**config.mk**
```make
export PLATFORM = ihp-sg13g2
export DESIGN_NAME = mem_port_arbiter_flat
export DESIGN_NICKNAME = d
export VERILOG_FILES = /design/src/rtl/mem_port_arbiter_pkg.sv /design/src/rtl/mem_port_arbiter_if.sv /design/src/rtl/mem_port_arbiter_rr_arbiter2.sv /design/src/rtl/mem_port_arbiter.sv /design/src/flat_wrapper.sv
export SDC_FILE = /design/constraint.sdc
export NUM_CORES = 1
export LEC_CHECK = 0
export BUFFER_PORTS_ARGS = -buffer_cell sg13g2_buf_2
export CAP_MARGIN = 10
export CORE_ASPECT_RATIO = 0.8
export CORE_MARGIN = 20
export CORE_UTILIZATION = 48
export CTS_CLUSTER_DIAMETER = 200
export CTS_CLUSTER_SIZE = 4
export DETAILED_ROUTE_END_ITERATION = 8
export HOLD_SLACK_MARGIN = 0.02
export PLACE_DENSITY = 0.91
export REMOVE_ABC_BUFFERS = 1
export SYNTH_ARGS = -nofsm -noshare
export SYNTH_HDL_FRONTEND = slang
export SYNTH_SLANG_ARGS = --single-unit
export TNS_END_PERCENT = 100
```
**constraint.sdc**
```tcl
create_clock -name clk -period 1.3 [get_ports clk]
set_clock_uncertainty 0.1 [all_clocks]
set_input_delay 0.13 -clock clk [delete_from_list [all_inputs] [get_ports clk]]
set_output_delay 0.13 -clock clk [all_outputs]
set_load 0.02 [all_outputs]
```
**src/rtl/mem_port_arbiter_pkg.sv**
```systemverilog
// mem_arb_pkg: shared types and constants for the RAM port-2 arbiter.
//   arb_state_t : IDLE -> ACCESS -> RESP -> IDLE transaction FSM
//   mem_req_t   : latched winning request (sized for the widest build, 32/32)
//   NUM_REQ     : number of requesters sharing the port
package mem_arb_pkg;

   localparam int NUM_REQ    = 2;
   localparam int REQ_IDX_W  = 1;
   localparam int MAX_ADDR_W = 32;
   localparam int MAX_DATA_W = 32;
   localparam int CNT_W      = 4;   // WAIT_CYCLES range 0..15

   typedef enum logic [1:0] {
      IDLE   = 2'd0,
      ACCESS = 2'd1,
      RESP   = 2'd2
   } arb_state_t;

   typedef struct packed {
      logic [MAX_ADDR_W-1:0] addr;
      logic [MAX_DATA_W-1:0] wdata;
      logic [3:0]            wmask;
      logic                  wen;
   } mem_req_t;

endpackage

```
**src/rtl/mem_port_arbiter_if.sv**
```systemverilog
// mem_port_arbiter_if: requester channels plus RAM port-2 signals.
//   slave  : arbiter side (takes requests and rdata, drives ready/resp/mem_*)
//   master : environment side (requesters + RAM)
interface mem_port_arbiter_if
   import mem_arb_pkg::*;
#(
   parameter int ADDR_W = 32,
   parameter int DATA_W = 32
);
   logic [NUM_REQ-1:0]             req_valid;
   logic [NUM_REQ-1:0]             req_ready;
   logic [NUM_REQ-1:0][ADDR_W-1:0] req_addr;
   logic [NUM_REQ-1:0]             req_wen;
   logic [NUM_REQ-1:0][DATA_W-1:0] req_wdata;
   logic [NUM_REQ-1:0][3:0]        req_wmask;
   logic [NUM_REQ-1:0]             resp_valid;
   logic [DATA_W-1:0]              resp_rdata;
   logic                           mem_wen;
   logic [ADDR_W-1:0]              mem_addr;
   logic [DATA_W-1:0]              mem_wdata;
   logic [3:0]                     mem_wmask;
   logic [DATA_W-1:0]              mem_rdata;

   modport slave (
      input  req_valid, req_addr, req_wen, req_wdata, req_wmask, mem_rdata,
      output req_ready, resp_valid, resp_rdata,
             mem_wen, mem_addr, mem_wdata, mem_wmask
   );

   modport master (
      output req_valid, req_addr, req_wen, req_wdata, req_wmask, mem_rdata,
      input  req_ready, resp_valid, resp_rdata,
             mem_wen, mem_addr, mem_wdata, mem_wmask
   );

endinterface

```
**src/rtl/mem_port_arbiter_rr_arbiter2.sv**
```systemverilog
// rr_arbiter2: combinational two-way round-robin pick.
//   valid      in  [1:0] request valids
//   last_grant in  index of the requester served last
//   grant      out [1:0] one-hot pick (zero when nothing valid)
//   grant_idx  out index of the pick
//   grant_any  out some requester picked
module rr_arbiter2
   import mem_arb_pkg::*;
(
   input  logic [NUM_REQ-1:0]   valid,
   input  logic [REQ_IDX_W-1:0] last_grant,
   output logic [NUM_REQ-1:0]   grant,
   output logic [REQ_IDX_W-1:0] grant_idx,
   output logic                 grant_any
);

   always_comb begin
      grant = valid;
      // On a tie, the requester that did not win last time goes next.
      if (&valid)
         grant = last_grant ? 2'b01 : 2'b10;
      grant_idx = grant[1];
      grant_any = |valid;
   end

endmodule

```
**src/rtl/mem_port_arbiter.sv**
```systemverilog
// mem_port_arbiter: round-robin share of RAM port 2 between the load/store
// unit (requester 0) and the debug/DMA loader (requester 1).
//   clk, rst_n  clock, asynchronous active-low reset
//   bus         mem_port_arbiter_if.slave:
//                 req_valid/req_ready + payload per requester,
//                 resp_valid (one-cycle pulse) / resp_rdata,
//                 mem_wen/mem_addr/mem_wdata/mem_wmask out, mem_rdata in
// One transaction every WAIT_CYCLES+3 cycles: grant in IDLE, strobe at the
// end of ACCESS, response pulse in RESP.
module mem_port_arbiter
   import mem_arb_pkg::*;
#(
   parameter int ADDR_W      = 32,
   parameter int DATA_W      = 32,
   parameter int WAIT_CYCLES = 0
)(
   input  logic               clk,
   input  logic               rst_n,
   mem_port_arbiter_if.slave  bus
);

   localparam logic [CNT_W-1:0] WAIT_INIT = CNT_W'(WAIT_CYCLES);

   arb_state_t             state_q, state_d;
   logic [CNT_W-1:0]       cnt_q, cnt_d;
   mem_req_t               req_q, req_d;
   logic [REQ_IDX_W-1:0]   gnt_q, gnt_d;
   logic [REQ_IDX_W-1:0]   last_grant_q, last_grant_d;
   logic [DATA_W-1:0]      rdata_q, rdata_d;

   logic [NUM_REQ-1:0]     pick;
   logic [REQ_IDX_W-1:0]   pick_idx;
   logic                   pick_any;
   logic                   strobe;

   rr_arbiter2 u_rr (
      .valid      (bus.req_valid),
      .last_grant (last_grant_q),
      .grant      (pick),
      .grant_idx  (pick_idx),
      .grant_any  (pick_any)
   );

   // ---------------- state register ----------------
   always_ff @(posedge clk or negedge rst_n) begin
      if (!rst_n) begin
         state_q      <= IDLE;
         cnt_q        <= '0;
         req_q        <= '0;
         gnt_q        <= '0;
         last_grant_q <= 1'b1;   // requester 0 wins the first tie
         rdata_q      <= '0;
      end else begin
         state_q      <= state_d;
         cnt_q        <= cnt_d;
         req_q        <= req_d;
         gnt_q        <= gnt_d;
         last_grant_q <= last_grant_d;
         rdata_q      <= rdata_d;
      end
   end

   // ---------------- next-state / datapath ----------------
   always_comb begin
      state_d      = state_q;
      cnt_d        = cnt_q;
      req_d        = req_q;
      gnt_d        = gnt_q;
      last_grant_d = last_grant_q;
      rdata_d      = rdata_q;
      unique case (state_q)
         IDLE: begin
            if (pick_any) begin
               req_d.addr  = MAX_ADDR_W'(bus.req_addr[pick_idx]);
               req_d.wdata = MAX_DATA_W'(bus.req_wdata[pick_idx]);
               req_d.wmask = bus.req_wmask[pick_idx];
               req_d.wen   = bus.req_wen[pick_idx];
               cnt_d       = WAIT_INIT;
               gnt_d       = pick_idx;
               state_d     = ACCESS;
            end
         end
         ACCESS: begin
            if (cnt_q != '0) begin
               cnt_d = cnt_q - 1'b1;
            end else begin
               // Combinational RAM read: this is the pre-write word on a write.
               rdata_d = bus.mem_rdata;
               state_d = RESP;
            end
         end
         RESP: begin
            last_grant_d = gnt_q;
            state_d      = IDLE;
         end
         default: state_d = IDLE;
      endcase
   end

   // ---------------- outputs ----------------
   assign strobe = (state_q == ACCESS) && (cnt_q == '0);

   always_comb begin
      // rst_n gate keeps ready low while reset is held with valids pending.
      bus.req_ready  = (state_q == IDLE && rst_n) ? pick : '0;
      bus.mem_wen    = strobe & req_q.wen;
      bus.mem_wmask  = (strobe && req_q.wen) ? req_q.wmask : 4'b0000;
      bus.mem_addr   = req_q.addr[ADDR_W-1:0];
      bus.mem_wdata  = req_q.wdata[DATA_W-1:0];
      bus.resp_rdata = rdata_q;
   end

   for (genvar i = 0; i < NUM_REQ; i++) begin : g_resp
      assign bus.resp_valid[i] = (state_q == RESP) && (gnt_q == REQ_IDX_W'(i));
   end

endmodule
```
**src/flat_wrapper.sv**
```systemverilog
// flat-port wrapper written by rule: the top's interface ports become plain ports
module mem_port_arbiter_flat import mem_arb_pkg::*;
#(
   parameter int ADDR_W      = 32,
   parameter int DATA_W      = 32,
   parameter int WAIT_CYCLES = 0
)
  (clk, rst_n, bus_req_valid, bus_req_addr, bus_req_wen, bus_req_wdata, bus_req_wmask, bus_mem_rdata, bus_req_ready, bus_resp_valid, bus_resp_rdata, bus_mem_wen, bus_mem_addr, bus_mem_wdata, bus_mem_wmask);
  mem_port_arbiter_if #(.ADDR_W(ADDR_W), .DATA_W(DATA_W)) bus_i ();
  input  logic clk;
  input  logic rst_n;
  input wire logic [$bits(bus_i.req_valid)-1:0] bus_req_valid;
  input wire logic [$bits(bus_i.req_addr)-1:0] bus_req_addr;
  input wire logic [$bits(bus_i.req_wen)-1:0] bus_req_wen;
  input wire logic [$bits(bus_i.req_wdata)-1:0] bus_req_wdata;
  input wire logic [$bits(bus_i.req_wmask)-1:0] bus_req_wmask;
  input wire logic [$bits(bus_i.mem_rdata)-1:0] bus_mem_rdata;
  output wire logic [$bits(bus_i.req_ready)-1:0] bus_req_ready;
  output wire logic [$bits(bus_i.resp_valid)-1:0] bus_resp_valid;
  output wire logic [$bits(bus_i.resp_rdata)-1:0] bus_resp_rdata;
  output wire logic [$bits(bus_i.mem_wen)-1:0] bus_mem_wen;
  output wire logic [$bits(bus_i.mem_addr)-1:0] bus_mem_addr;
  output wire logic [$bits(bus_i.mem_wdata)-1:0] bus_mem_wdata;
  output wire logic [$bits(bus_i.mem_wmask)-1:0] bus_mem_wmask;
  assign bus_i.req_valid = bus_req_valid;
  assign bus_i.req_addr = bus_req_addr;
  assign bus_i.req_wen = bus_req_wen;
  assign bus_i.req_wdata = bus_req_wdata;
  assign bus_i.req_wmask = bus_req_wmask;
  assign bus_i.mem_rdata = bus_mem_rdata;
  assign bus_req_ready = bus_i.req_ready;
  assign bus_resp_valid = bus_i.resp_valid;
  assign bus_resp_rdata = bus_i.resp_rdata;
  assign bus_mem_wen = bus_i.mem_wen;
  assign bus_mem_addr = bus_i.mem_addr;
  assign bus_mem_wdata = bus_i.mem_wdata;
  assign bus_mem_wmask = bus_i.mem_wmask;
  mem_port_arbiter #(.ADDR_W(ADDR_W), .DATA_W(DATA_W), .WAIT_CYCLES(WAIT_CYCLES)) u_core (.clk(clk), .rst_n(rst_n), .bus(bus_i));
endmodule
```
* After elaboration in Yosys (flattened, before gate mapping)
Index checks and enable logic that the tools add are counted.
** Storage, ports and cells
- Register bits after elaboration :: 109
- Bits of input ports :: 174
** Operators by class
- Add/sub/neg operators :: 1
- $lt $le $gt $ge :: 1
- Equal/unequal tests :: 5
- Multiplexer cells :: 18
- Bitwise operators :: 3
- Reductions and logical operators :: 15
** Operators with widths (count)
- $mux W32 :: 4
- $mux W4 :: 5
- $mux W2 :: 5
- $pmux W4 S2 :: 1
- $reduce_and A2 Y1 :: 4
- $logic_and A1 B1 Y1 :: 5
- $logic_not A4 Y1 :: 1
- $ne A2 B1 Y1 const B :: 2
- $pmux W2 S2 :: 1
- $reduce_bool A4 Y1 :: 1
- $sub A4 B1 Y4 const B :: 1
- $reduce_and A3 Y1 :: 1
- $eq A2 B1 Y1 const B :: 1
- $eq A2 B2 Y1 const B :: 1
- $logic_not A2 Y1 :: 1
- $lt A1 B2 Y1 const B :: 1
- $mux W1 :: 2
- $ne A2 B2 Y1 const B :: 1
- $not A1 Y1 :: 2
- $reduce_bool A2 Y1 :: 1
- $reduce_or A2 Y1 :: 1
- $and A1 B1 Y1 :: 1

* Depth between registers and ports, before layout
Gate-level depths: netlist (run 1).
- Depth in word-level cells :: 4
- Mapped depth :: 7
- Depth with buffers taken out :: 4

* By module
Synthesis (run 1) repeated with hierarchy kept, for this count alone.
** Second synthesis, totals
- Cells, all modules :: 409
- Area total of the unflattened synthesis :: 9810.4 um^2
** By module, submodules not included
- mem_port_arbiter :: times used 1, cells an instance 403, area each 9761.4 um^2
- rr_arbiter2 :: times used 1, cells an instance 6, area each 49.0 um^2

* Worst setup path before layout (run 1)
No wires, ideal clock.
- Path type :: register -> output
- Start point :: register u_core.state_q[1]
- End point :: output bus_mem_wmask[0]
- Arrival :: 0.917 ns
- Setup slack :: 0.153 ns
- Cell stages (with the launch flop) :: 6
- Cell sequence :: dfrbpq_1 -> nand2b_2 -> or4_1 -> buf_4 -> nor3_2 -> and2_1
** Between the ends
- Cells in the longest elaborated chain, start to end :: 4
** RTL lines
- start: declaration :: RTL line mem_port_arbiter.sv:24 : arb_state_t state_q, state_d;
- start signal: assignment :: RTL line mem_port_arbiter.sv:54 : state_q <= state_d;
- $eq A2 B1 Y1 :: RTL line mem_port_arbiter.sv:101 : assign strobe = (state_q == ACCESS) && (cnt_q == '0);
- $logic_and A1 B1 Y1 :: RTL line mem_port_arbiter.sv:101
- $logic_and A1 B1 Y1 :: RTL line mem_port_arbiter.sv:107 : bus.mem_wmask = (strobe && req_q.wen) ? req_q.wmask : 4'b0000;
- $mux W4 :: RTL line mem_port_arbiter.sv:107
- end: declaration :: RTL line flat_wrapper.sv:24 : output wire logic [$bits(bus_i.mem_wmask)-1:0] bus_mem_wmask;
Every way passes these cells.

* Worst setup path after layout (run 1)
Ends and elaborated chain as after synthesis.

==> results.sh, run 1 <==
export IMPL_synthesis_area_um2=9486
export IMPL_worstSkewPairLatency_ns=0.29
export IMPL_vias=6367
export IMPL_synth_seq_cells=109
export IMPL_clk_pin_slew_ns=0.03
export IMPL_portBuffers=278
export IMPL_grt_pass1_wl_um=52030
export IMPL_final_area_um2=15670
export IMPL_crit_path_start_kind="flip-flop"
export IMPL_row_count=32
export IMPL_p_leak_nw=403.8
export IMPL_dieArea_um2=32680
export IMPL_layout_commonest_cell="buf_2"
export IMPL_cts_buffers=17
export IMPL_start_util_pct=49.96
export IMPL_endpoint_kind="primary output"
export IMPL_ir_worst_vdd_v=0.01084
export IMPL_antenna_found_initial=0
export IMPL_slew_violations=0
export IMPL_avgRoutedWirePerCell_um=36.26
export IMPL_first_pass_iters=4
export IMPL_cts_tree="done"
export IMPL_slew_limit_headroom_pct=90.26
export IMPL_layout_drive_gt1_share_pct=34.25
export IMPL_reg2reg_slack_ns=-0.11
export IMPL_violations="max-fanout violations, negative setup slack"
export IMPL_cp_required_ns=1.07
export IMPL_worstSetupPathType="flip-flop to primary output"
export IMPL_yosysWarnings=1
export IMPL_grt_pass1_vias=6183
export IMPL_viasPerCell=6.267
export IMPL_track_usage_pct=14.43
export IMPL_clock_sinks=109
export IMPL_synth_distinct_cells=29
export IMPL_cp_data_arrival_time_ns=1.20
export IMPL_clk_path_buf_depth=2
export IMPL_io_pins=279
export IMPL_grt_overflow_total=0
export IMPL_cp_max_fo=5
export IMPL_ant_nets=0
export IMPL_num_antenna_cells=0
export IMPL_synthToLayoutAreaGrowth_pct=65.21
export IMPL_drt_wl_total_um=36840
export IMPL_power_density_nw_per_um2=1043
export IMPL_drt_initial_drc_count=593
export IMPL_dp_slack_ns=0.03688
export IMPL_fin_ws_ns=-0.1342
export IMPL_finalHoldViolCount=0
export IMPL_p_total_mw=16.35
export IMPL_h_tree_depth=4
export IMPL_grt_max_degree=17
export IMPL_fmax_mhz=697.2
export IMPL_synthFlopType="dfrbpq_1"
export IMPL_most_common_layout_cells="buf_2 (292), dlygate4sd3_1 (171), dfrbpq_1 (107)"
export IMPL_status="finished with violations"
export IMPL_cts_root_buf="buf_8"
export IMPL_hold_path_class="flip-flop to flip-flop"
export IMPL_maxCapViolCount=0
export IMPL_synth_area_per_cell_um2=16.94
export IMPL_tightestPinTransition_ns=0.2442
export IMPL_finalSetupViolations=40
export IMPL_placed_cell_area_um2=11970
export IMPL_fillerInstances=586
export IMPL_gp_congestion=0.6173
export IMPL_nets=1189
export IMPL_fin_crit_sh_pct=110.3
export IMPL_hpwlAfterDp_um=21380
export IMPL_nWellTaps=0
export IMPL_syn_inst=560
export IMPL_final_core_util_pct=82.54
export IMPL_drv_fanout=1
export IMPL_yosysSeqAreaShare_pct=56.31
export IMPL_core_um2=18990
export IMPL_drc=0
export IMPL_rsz0062_at_grt="true"
export IMPL_fin_crit_ns=1.434
export IMPL_fp_dieW_um=197.2
export IMPL_die_h_um=165.7
kinds of logic after synthesis:
logic type	after synthesis	share of synthesized area (%)
compound gates	144	15.11
buf+inv	174	13.76
flops	109	56.31
mux	32	6.180
simple gates	101	8.648
critical path, stage by stage, from the launching register on:
cell and delay (ns):
dfrbpq_1 0.17, nand2b_2 0.11, or4_1 0.19, nor3_2 0.17, and2_1 0.15, buf_2 0.12
report_power, final:
part           total [mW]  internal, mW  switching (mW)
clock                2.81          1.85           0.959
combinational        6.09          2.73            3.36
sequential           7.45          6.78           0.676
registers in the layout (all words and copies together), names as in the netlist:
signal	flops
u_core.bus.mem_addr	32
u_core.bus.mem_wdata	32
u_core.bus.resp_rdata	32
u_core.req_q	5
u_core.cnt_q	4
u_core.state_q	2
u_core.gnt_q	1
u_core.last_grant_q	1
per-stage QoR:
step,std cells,hold slack (ns),TNS (ns)
global placement,819,0.1849,0
detailed placement,820,0.1873,0
CTS,1012,-0.02026,-0.8687
finish,1016,0.1978,-1.455
floorplan,457,0.1270,-210.07
global route,1016,0.2104,-5.861
timing repair:
action	CTS	global route
setup buffers	4	2
gates resized for setup	6	11
hold buffers	169	2
pin swaps	6	5
setup endpoints to repair	6	71
hold endpoints to repair	103	2
gates cloned	0	0
Yosys cell counts, drive strengths merged (3+ instances only):
library cell  instances  share of area [%]
nand3                 4               0.38
a22oi                69                7.9
a21oi                69                6.6
and2                  6               0.57
inv                  71                4.1
o21ai                 5               0.48
dfrbpq              109                 56
buf                 103                9.7
mux2                 32                6.2
nand2                72                5.5
nor2                  6               0.50
nor3                  3               0.36
path summary, 6_finish.rpt:
kind | start | endpoint | cells after the start
setup / recovery | u_core.state_q[1]$_DFFE_PN0P_ | bus_mem_wmask[0] | 5
min in group asynchronous | rst_n | u_core.bus.mem_addr[22]$_DFFE_PN0P_ | 2
max in group asynchronous | rst_n | u_core.bus.mem_addr[29]$_DFFE_PN0P_ | 4
setup reg to reg | u_core.state_q[1]$_DFFE_PN0P_ | u_core.bus.mem_addr[2]$_DFFE_PN0P_ | 8
hold reg to reg | u_core.bus.mem_addr[12]$_DFFE_PN0P_ | u_core.bus.mem_addr[12]$_DFFE_PN0P_ | 2
hold / removal | u_core.bus.mem_addr[12]$_DFFE_PN0P_ | u_core.bus.mem_addr[12]$_DFFE_PN0P_ | 2
cell type report:
cell class                      instances  area (µm²)  share of cell area, %
Timing Repair Buffer                  539        6327                  40.37
Sequential cell                       109        5343                  34.10
Multi-Input combinational cell        277        2849                  18.18
Clock buffer                           17       749.3                  4.782
Inverter                               71       386.5                  2.466
Clock inverter                          3       16.33                 0.1042
routing by layer:
layer | vias to the layer above | global-route usage, % | wire length [µm]
Metal1 | 2800 | - | -
Metal4 | 2 | 2.707 | 4073
Metal5 | - | 0 | 0
Metal3 | 501 | 18.18 | 13410
Metal2 | 3064 | 39.57 | 19360
No activity file was read; power rests on OpenSTA's default activity.
==> run 2, diff against run 1 <==
- CELL_PAD_IN_SITES_DETAIL_PLACEMENT: default -> 1
- CELL_PAD_IN_SITES_GLOBAL_PLACEMENT: default -> 1
- CORE_UTILIZATION: 48 -> 36
- PLACE_DENSITY: 0.91 -> 0.9
==> run 2 against run 1 <==
The run still ends with max-fanout violations, negative setup slack unresolved. Total power up 0.50%. Flip-flop and latch count unchanged. Core utilization down 21 points. Final cell count down 0.20%. Die area up 26%. Fmax up 0.52%. Register-to-register slack better by 0.12 ns. Critical path depth unchanged. Combinational power up 0.7%. Global-route usage down 2.0 points. First-iteration DRC count down 9.3%.
==> results.sh, run 2 (same netlist as run 1, synthesis figures left out) <==
export IMPL_place_inst=821
export IMPL_clk_pin_slew_ns=0.03
export IMPL_avgRoutedWirePerCell_um=38.36
export IMPL_grt_pass1_vias=6249
export IMPL_h_tree_depth=4
export IMPL_grt_overflow_total=0
export IMPL_row_count=37
export IMPL_most_common_layout_cells="buf_2 (289), dlygate4sd3_1 (170), dfrbpq_1 (108)"
export IMPL_hpwlAfterDp_um=23960
export IMPL_synthToLayoutAreaGrowth_pct=64.29
export IMPL_status="finished with violations"
export IMPL_grt_max_degree=17
export IMPL_dieArea_um2=41020
export IMPL_nets=1187
export IMPL_drc=0
export IMPL_reg2reg_slack_ns=0.01
export IMPL_drv_fanout=1
export IMPL_power_density_nw_per_um2=1054
export IMPL_cp_required_ns=1.07
export IMPL_path_buf_inv=1
export IMPL_drt_initial_drc_count=538
export IMPL_die_h_um=185.2
export IMPL_rsz0062_at_grt="true"
export IMPL_crit_path_start_kind="flip-flop"
export IMPL_worstSkewPairLatency_ns=0.29
export IMPL_tightestPinTransition_ns=0.2822
export IMPL_final_cell_count_no_fill=1014
export IMPL_cp_max_fo=5
export IMPL_drt_wl_total_um=38900
export IMPL_track_usage_pct=12.40
export IMPL_clock_sinks=109
export IMPL_gp_congestion=0.6060
export IMPL_ant_nets=0
export IMPL_vias=6025
export IMPL_cp_data_arrival_time_ns=1.20
export IMPL_cp_top_family="simple AND/OR/NAND/NOR gates"
export IMPL_ir_worst_vdd_v=0.02826
export IMPL_num_antenna_cells=0
export IMPL_fmax_mhz=700.9
export IMPL_fp_dieW_um=221.5
export IMPL_crit_chain="nand2b_2 -> or4_1 -> nor3_2 -> and2_2 -> buf_8"
export IMPL_maxCapViolCount=0
export IMPL_clk_path_buf_depth=2
export IMPL_max_stage_delay_ns=0.19
export IMPL_layout_drive_gt1_share_pct=33.73
export IMPL_nWellTaps=0
export IMPL_critPathSlowestCell="or4_1"
export IMPL_endpoint_kind="primary output"
export IMPL_antenna_found_initial=0
export IMPL_viasPerCell=5.942
export IMPL_violations="max-fanout violations, negative setup slack"
export IMPL_worstSetupPathType="flip-flop to primary output"
export IMPL_portBuffers=278
export IMPL_core_um2=25310
export IMPL_fin_crit_sh_pct=109.8
export IMPL_p_leak_nw=657.4
export IMPL_cts_tree="done"
export IMPL_grt_pass1_wl_um=54600
export IMPL_hold_path_class="primary input to async pin"
export IMPL_finalSetupViolations=6
export IMPL_final_core_util_pct=61.57
export IMPL_p_total_mw=16.43
export IMPL_layout_commonest_cell="buf_2"
export IMPL_whs_ns=0.1497
export IMPL_slew_violations=0
export IMPL_cts_buffers=17
export IMPL_first_pass_iters=4
export IMPL_fin_ws_ns=-0.1268
export IMPL_cts_root_buf="buf_8"
export IMPL_io_pins=279
export IMPL_start_util_pct=37.48
export IMPL_fin_crit_ns=1.427
export IMPL_slew_limit_headroom_pct=88.75
export IMPL_finalHoldViolCount=0
-- run 2: cell types whose count changed in the layout (fill, tap and decap cells not counted), sizes merged --
cell         change
buf              -1
dlygate4sd3      -1
-- run 2: timing repair --
action | in CTS | in global routing
cloned | 0 | 0
setup endpoints to repair | 6 | 52
endpoints found under the hold margin | 101 | 0
hold buffers | 170 | 0
pin swaps | 4 | 4
setup buffers | 3 | 0
gates resized for setup | 11 | 12
-- run 2: stage by stage --
stage / cell area [µm²] / worst slack (ns) / setup TNS, ns
after floorplan: 8568 / -2.789 / -210.07
after global placement: 11890 / 0.05928 / 0
after detailed placement: 11890 / 0.04274 / 0
after CTS: 15520 / -0.1899 / -0.9191
after global routing: 15580 / -0.2387 / -1.594
final: 15580 / -0.1268 / -0.5903
-- run 2: layout make-up --
| type | instances | area (µm²) |
|---|---|---|
| fill | 1603 | 9725 |
| timing repair buffer | 537 | 6220 |
| sequential | 109 | 5342 |
| multi-input combinational | 277 | 2870 |
| clock buffer | 17 | 749.3 |
| inverter | 71 | 386.5 |
| clock inverter | 3 | 16.33 |
-- run 2: power breakdown --
group	internal, mW	switching [mW]
logic	2.75	3.39
clock network	1.85	1.00
registers	6.77	0.672
-- run 2: layer usage --
layer / up-vias / wire length, µm / global-route usage (%)
Metal1: 2812 / - / -
Metal2: 2971 / 23290 / 35.90
Metal3: 242 / 13600 / 15.32
Metal4: 0 / 2008 / 0.9131
Metal5: - / 0 / 0
-- run 2: worst paths after layout --
kind | start | cells after the start | end
setup reg to reg | u_core.state_q[1]$_DFFE_PN0P_ | 7 | u_core.bus.resp_rdata[4]$_DFFE_PN0P_
min in group clk | bus_req_valid[1] | 5 | u_core.bus.mem_wdata[7]$_DFFE_PN0P_
setup / recovery | u_core.state_q[1]$_DFFE_PN0P_ | 5 | bus_mem_wmask[2]
max in group asynchronous | rst_n | 3 | u_core.bus.mem_addr[12]$_DFFE_PN0P_
hold / removal | rst_n | 2 | u_core.bus.mem_wdata[28]$_DFFE_PN0P_
hold reg to reg | u_core.bus.mem_wdata[25]$_DFFE_PN0P_ | 2 | u_core.bus.mem_wdata[25]$_DFFE_PN0P_
-- run 2: worst register-to-register path: cells and delay by family (launching register included) --
family / cells / stage delay, ns
simple gates: 3 / 0.38
mux: 1 / 0.19
flops: 1 / 0.17
buf+inv: 3 / 0.33
==> run 3, diff against run 2 <==
- ABC_AREA: default -> 1
- CORE_UTILIZATION: 36 -> 37
- PLACE_DENSITY: 0.9 -> 0.91
==> run 3 against run 2 <==
The flow still finishes with violations (max-fanout violations, negative setup slack). Largest cell class unchanged. Fmax is 4.0% higher. Sequential share of layout area is 3.1 points lower. Wire length is 13% higher. Clock-buffer cell count stayed put.
==> results.sh, run 3 <==
export IMPL_die_h_um=190.0
export IMPL_p_leak_nw=666.6
export IMPL_ant_nets=0
export IMPL_rsz0062_at_grt="true"
export IMPL_intPower_mw=12.15
export IMPL_antenna_found_initial=0
export IMPL_critPathSlowestCell="dfrbpq_2"
export IMPL_hold_path_class="primary input to flip-flop"
export IMPL_yosysSeqAreaShare_pct=51.29
export IMPL_r2r_cells=11
export IMPL_layout_commonest_cell="buf_2"
export IMPL_vias=6788
export IMPL_crit_chain="nor2_2 -> nand4_1 -> buf_4 -> buf_2 -> nor3_2 -> buf_2"
export IMPL_crit_top_cell="buf_2"
export IMPL_nets=1310
export IMPL_synth_top_cell_by_area="dfrbpq_1"
export IMPL_finalSetupViolations=9
export IMPL_slew_violations=0
export IMPL_cp_top_family="buffers and inverters"
export IMPL_power_density_nw_per_um2=1067
export IMPL_cts_buffers=17
export IMPL_synth_area_per_cell_um2=16.19
export IMPL_max_stage_delay_ns=0.21
export IMPL_worstSkewPairLatency_ns=0.30
export IMPL_cp_required_ns=1.07
export IMPL_yosys_top_cells_area="dfrbpq_1 (51%), a21oi_2 (8.5%), nand2_1 (7.7%)"
export IMPL_clock_sinks=109
export IMPL_synthMuxAreaShare_pct=0
export IMPL_cp_endpoint="bus_mem_wmask[2]"
export IMPL_finalHoldViolCount=0
export IMPL_clk_path_buf_depth=2
export IMPL_hpwlAfterDp_um=25420
export IMPL_pwr_share_seq_pct=41.2
export IMPL_crit_start="u_core.state_q[1]$_DFFE_PN0P_"
export IMPL_row_count=38
export IMPL_synth_seq_cells=109
export IMPL_cp_data_arrival_time_ns=1.14
export IMPL_fin_crit_sh_pct=105.5
export IMPL_yosysWarnings=1
export IMPL_core_um2=26890
export IMPL_avgRoutedWirePerCell_um=38.52
export IMPL_yosys_area_share_simple_pct=14.99
export IMPL_synthToLayoutAreaGrowth_pct=64.59
export IMPL_fin_ws_ns=-0.07166
export IMPL_track_usage_pct=12.52
export IMPL_syn_inst=643
export IMPL_slew_limit_headroom_pct=90.04
export IMPL_wl_metal3_um=16450
export IMPL_synth_comb_area_leader="compound AO/OA/AOI/OAI gates"
export IMPL_worstSetupPathType="flip-flop to primary output"
export IMPL_status="finished with violations"
export IMPL_grt_overflow_total=0
export IMPL_first_pass_iters=5
export IMPL_ir_worst_vdd_v=0.01819
export IMPL_pwr_share_comb_pct=43.2
export IMPL_maxCapViolCount=0
export IMPL_finalSetupTns_ns=-0.3621
export IMPL_grt_pass1_wl_um=58500
export IMPL_clkPwrFrac_pct=15.6
export IMPL_clk_pin_slew_ns=0.03
export IMPL_wl_metal4_um=3136
export IMPL_start_util_pct=38.72
export IMPL_reg2reg_slack_ns=-0.03
export IMPL_grt_max_degree=17
export IMPL_yosys_area_share_xor_xnor_pct=0.1394
export IMPL_fin_crit_ns=1.372
export IMPL_drt_initial_drc_count=530
export IMPL_cts_tree="done"
export IMPL_synthesis_area_um2=10410
export IMPL_synth_commonest_cells="nand2_1 (110), dfrbpq_1 (109), a21oi_1 (81)"
export IMPL_drc=0
export IMPL_synthFlopType="dfrbpq_1"
export IMPL_wl_metal2_um=24190
export IMPL_drt_wl_total_um=43800
export IMPL_io_pins=279
export IMPL_cp_max_fo=4
export IMPL_fmax_mhz=729.0
export IMPL_gp_congestion=0.6076
export IMPL_p_sw_share_pct=33.58
export IMPL_drv_fanout=1
export IMPL_r2r_start="u_core.state_q[0]$_DFFE_PN0P_"
export IMPL_crit_path_start_kind="flip-flop"
export IMPL_cts_root_buf="buf_8"
export IMPL_switching_power_mw=6.142
export IMPL_viasPerCell=5.970
export IMPL_path_buf_inv=3
export IMPL_r2r_end="u_core.bus.mem_wdata[8]$_DFFE_PN0P_"
export IMPL_violations="max-fanout violations, negative setup slack"
export IMPL_dp_slack_ns=0.06430
export IMPL_grt_pass1_vias=6794
export IMPL_post_synth_top_count_cell="nand2_1"
export IMPL_h_tree_depth=4
export IMPL_tightestPinTransition_ns=0.2499
export IMPL_portBuffers=278
export IMPL_synth_compound_area_share_pct=18.53
export IMPL_layout_drive_gt1_share_pct=42.74
export IMPL_endpoint_kind="primary output"
export IMPL_synth_distinct_cells=22
export IMPL_dieArea_um2=43240
export IMPL_yosysTopAreaCellShare_pct=51.29
export IMPL_nWellTaps=0
export IMPL_most_common_layout_cells="buf_2 (312), dlygate4sd3_1 (170), nand2_1 (109)"
export IMPL_num_antenna_cells=0
export IMPL_crit_cells=6
export IMPL_fp_dieW_um=227.5
run 3: stage by stage:
step / utilization (%) / power [mW] / instances / hold slack [ns] / instance area (µm²)
floorplan: - / 10.15 / 540 / 0.1270 / 9130
global placement: 46.87 / 12.97 / 911 / 0.1772 / 12600
detailed placement: 46.87 / 13.27 / 911 / 0.1801 / 12600
CTS: 60.48 / 16.57 / 1111 / 0.07135 / 16260
global route: 63.72 / 19.04 / 1137 / 0.1047 / 17140
finish: 63.72 / 18.29 / 1137 / 0.1192 / 17140
run 3: repair_timing:
item                                   in CTS  in global routing
pin swaps                                   4                 16
setup endpoints to repair                   6                 86
setup buffers                              10                 28
endpoints found under the hold margin     101                  0
resized for setup                           7                107
hold buffers                              170                  0
run 3: cell type report:
| type | instances | area [µm²] |
|---|---|---|
| Clock inverter | 3 | 16.33 |
| Timing Repair Buffer | 577 | 7031 |
| Fill cell | 1708 | 9754 |
| Clock buffer | 17 | 749.3 |
| Sequential cell | 109 | 5347 |
| Multi-Input combinational cell | 381 | 3698 |
| Inverter | 50 | 293.9 |
run 3: logic make-up (layout without fill, tap and decap cells):
logic type,count (synthesis),after routing
buf+inv,153,647
flops,109,109
xor+xnor,1,1
compound gates,176,176
simple gates,204,204
run 3: power groups by stage:
stage                     Sequential (mW)  Clock (mW)  Combinational [mW]
after CTS                            7.41        2.87                6.30
after detailed placement             7.43           0                5.84
after global placement               7.37           0                5.60
final                                7.53        2.85                7.91
after floorplan                      8.07           0                2.08
after global routing                 7.62        2.97                8.46
run 3: routing by layer:
metal | vias to the layer above | GRT usage [%] | share of wire (%)
Metal5 | - | 0.02413 | 0.037
Metal4 | 2 | 1.678 | 7.2
Metal3 | 337 | 16.81 | 38
Metal2 | 3359 | 33.69 | 55
Metal1 | 3090 | - | -
run 3: worst min path at each step:
stage               cells past startpoint                                    end                                   from
finish                                  5               u_core.gnt_q$_DFFE_PN0P_                       bus_req_valid[0]
global route                            5               u_core.gnt_q$_DFFE_PN0P_                       bus_req_valid[0]
CTS                                     5               u_core.gnt_q$_DFFE_PN0P_                       bus_req_valid[0]
detailed placement                      2  u_core.bus.resp_rdata[22]$_DFFE_PN0P_  u_core.bus.resp_rdata[22]$_DFFE_PN0P_
global placement                        2  u_core.bus.resp_rdata[11]$_DFFE_PN0P_  u_core.bus.resp_rdata[11]$_DFFE_PN0P_
floorplan                               0     u_core.bus.mem_addr[0]$_DFFE_PN0P_                                  rst_n
run 3: worst reg2reg max path, stage by stage, from the launching register on:
cell and delay (ns):
dfrbpq_2 0.19, buf_2 0.08, buf_8 0.07, nor2_2 0.06
inv_2 0.04, nor2_2 0.14, inv_4 0.07, buf_2 0.10
buf_16 0.09, buf_16 0.08, a21oi_2 0.09, a21oi_2 0.09
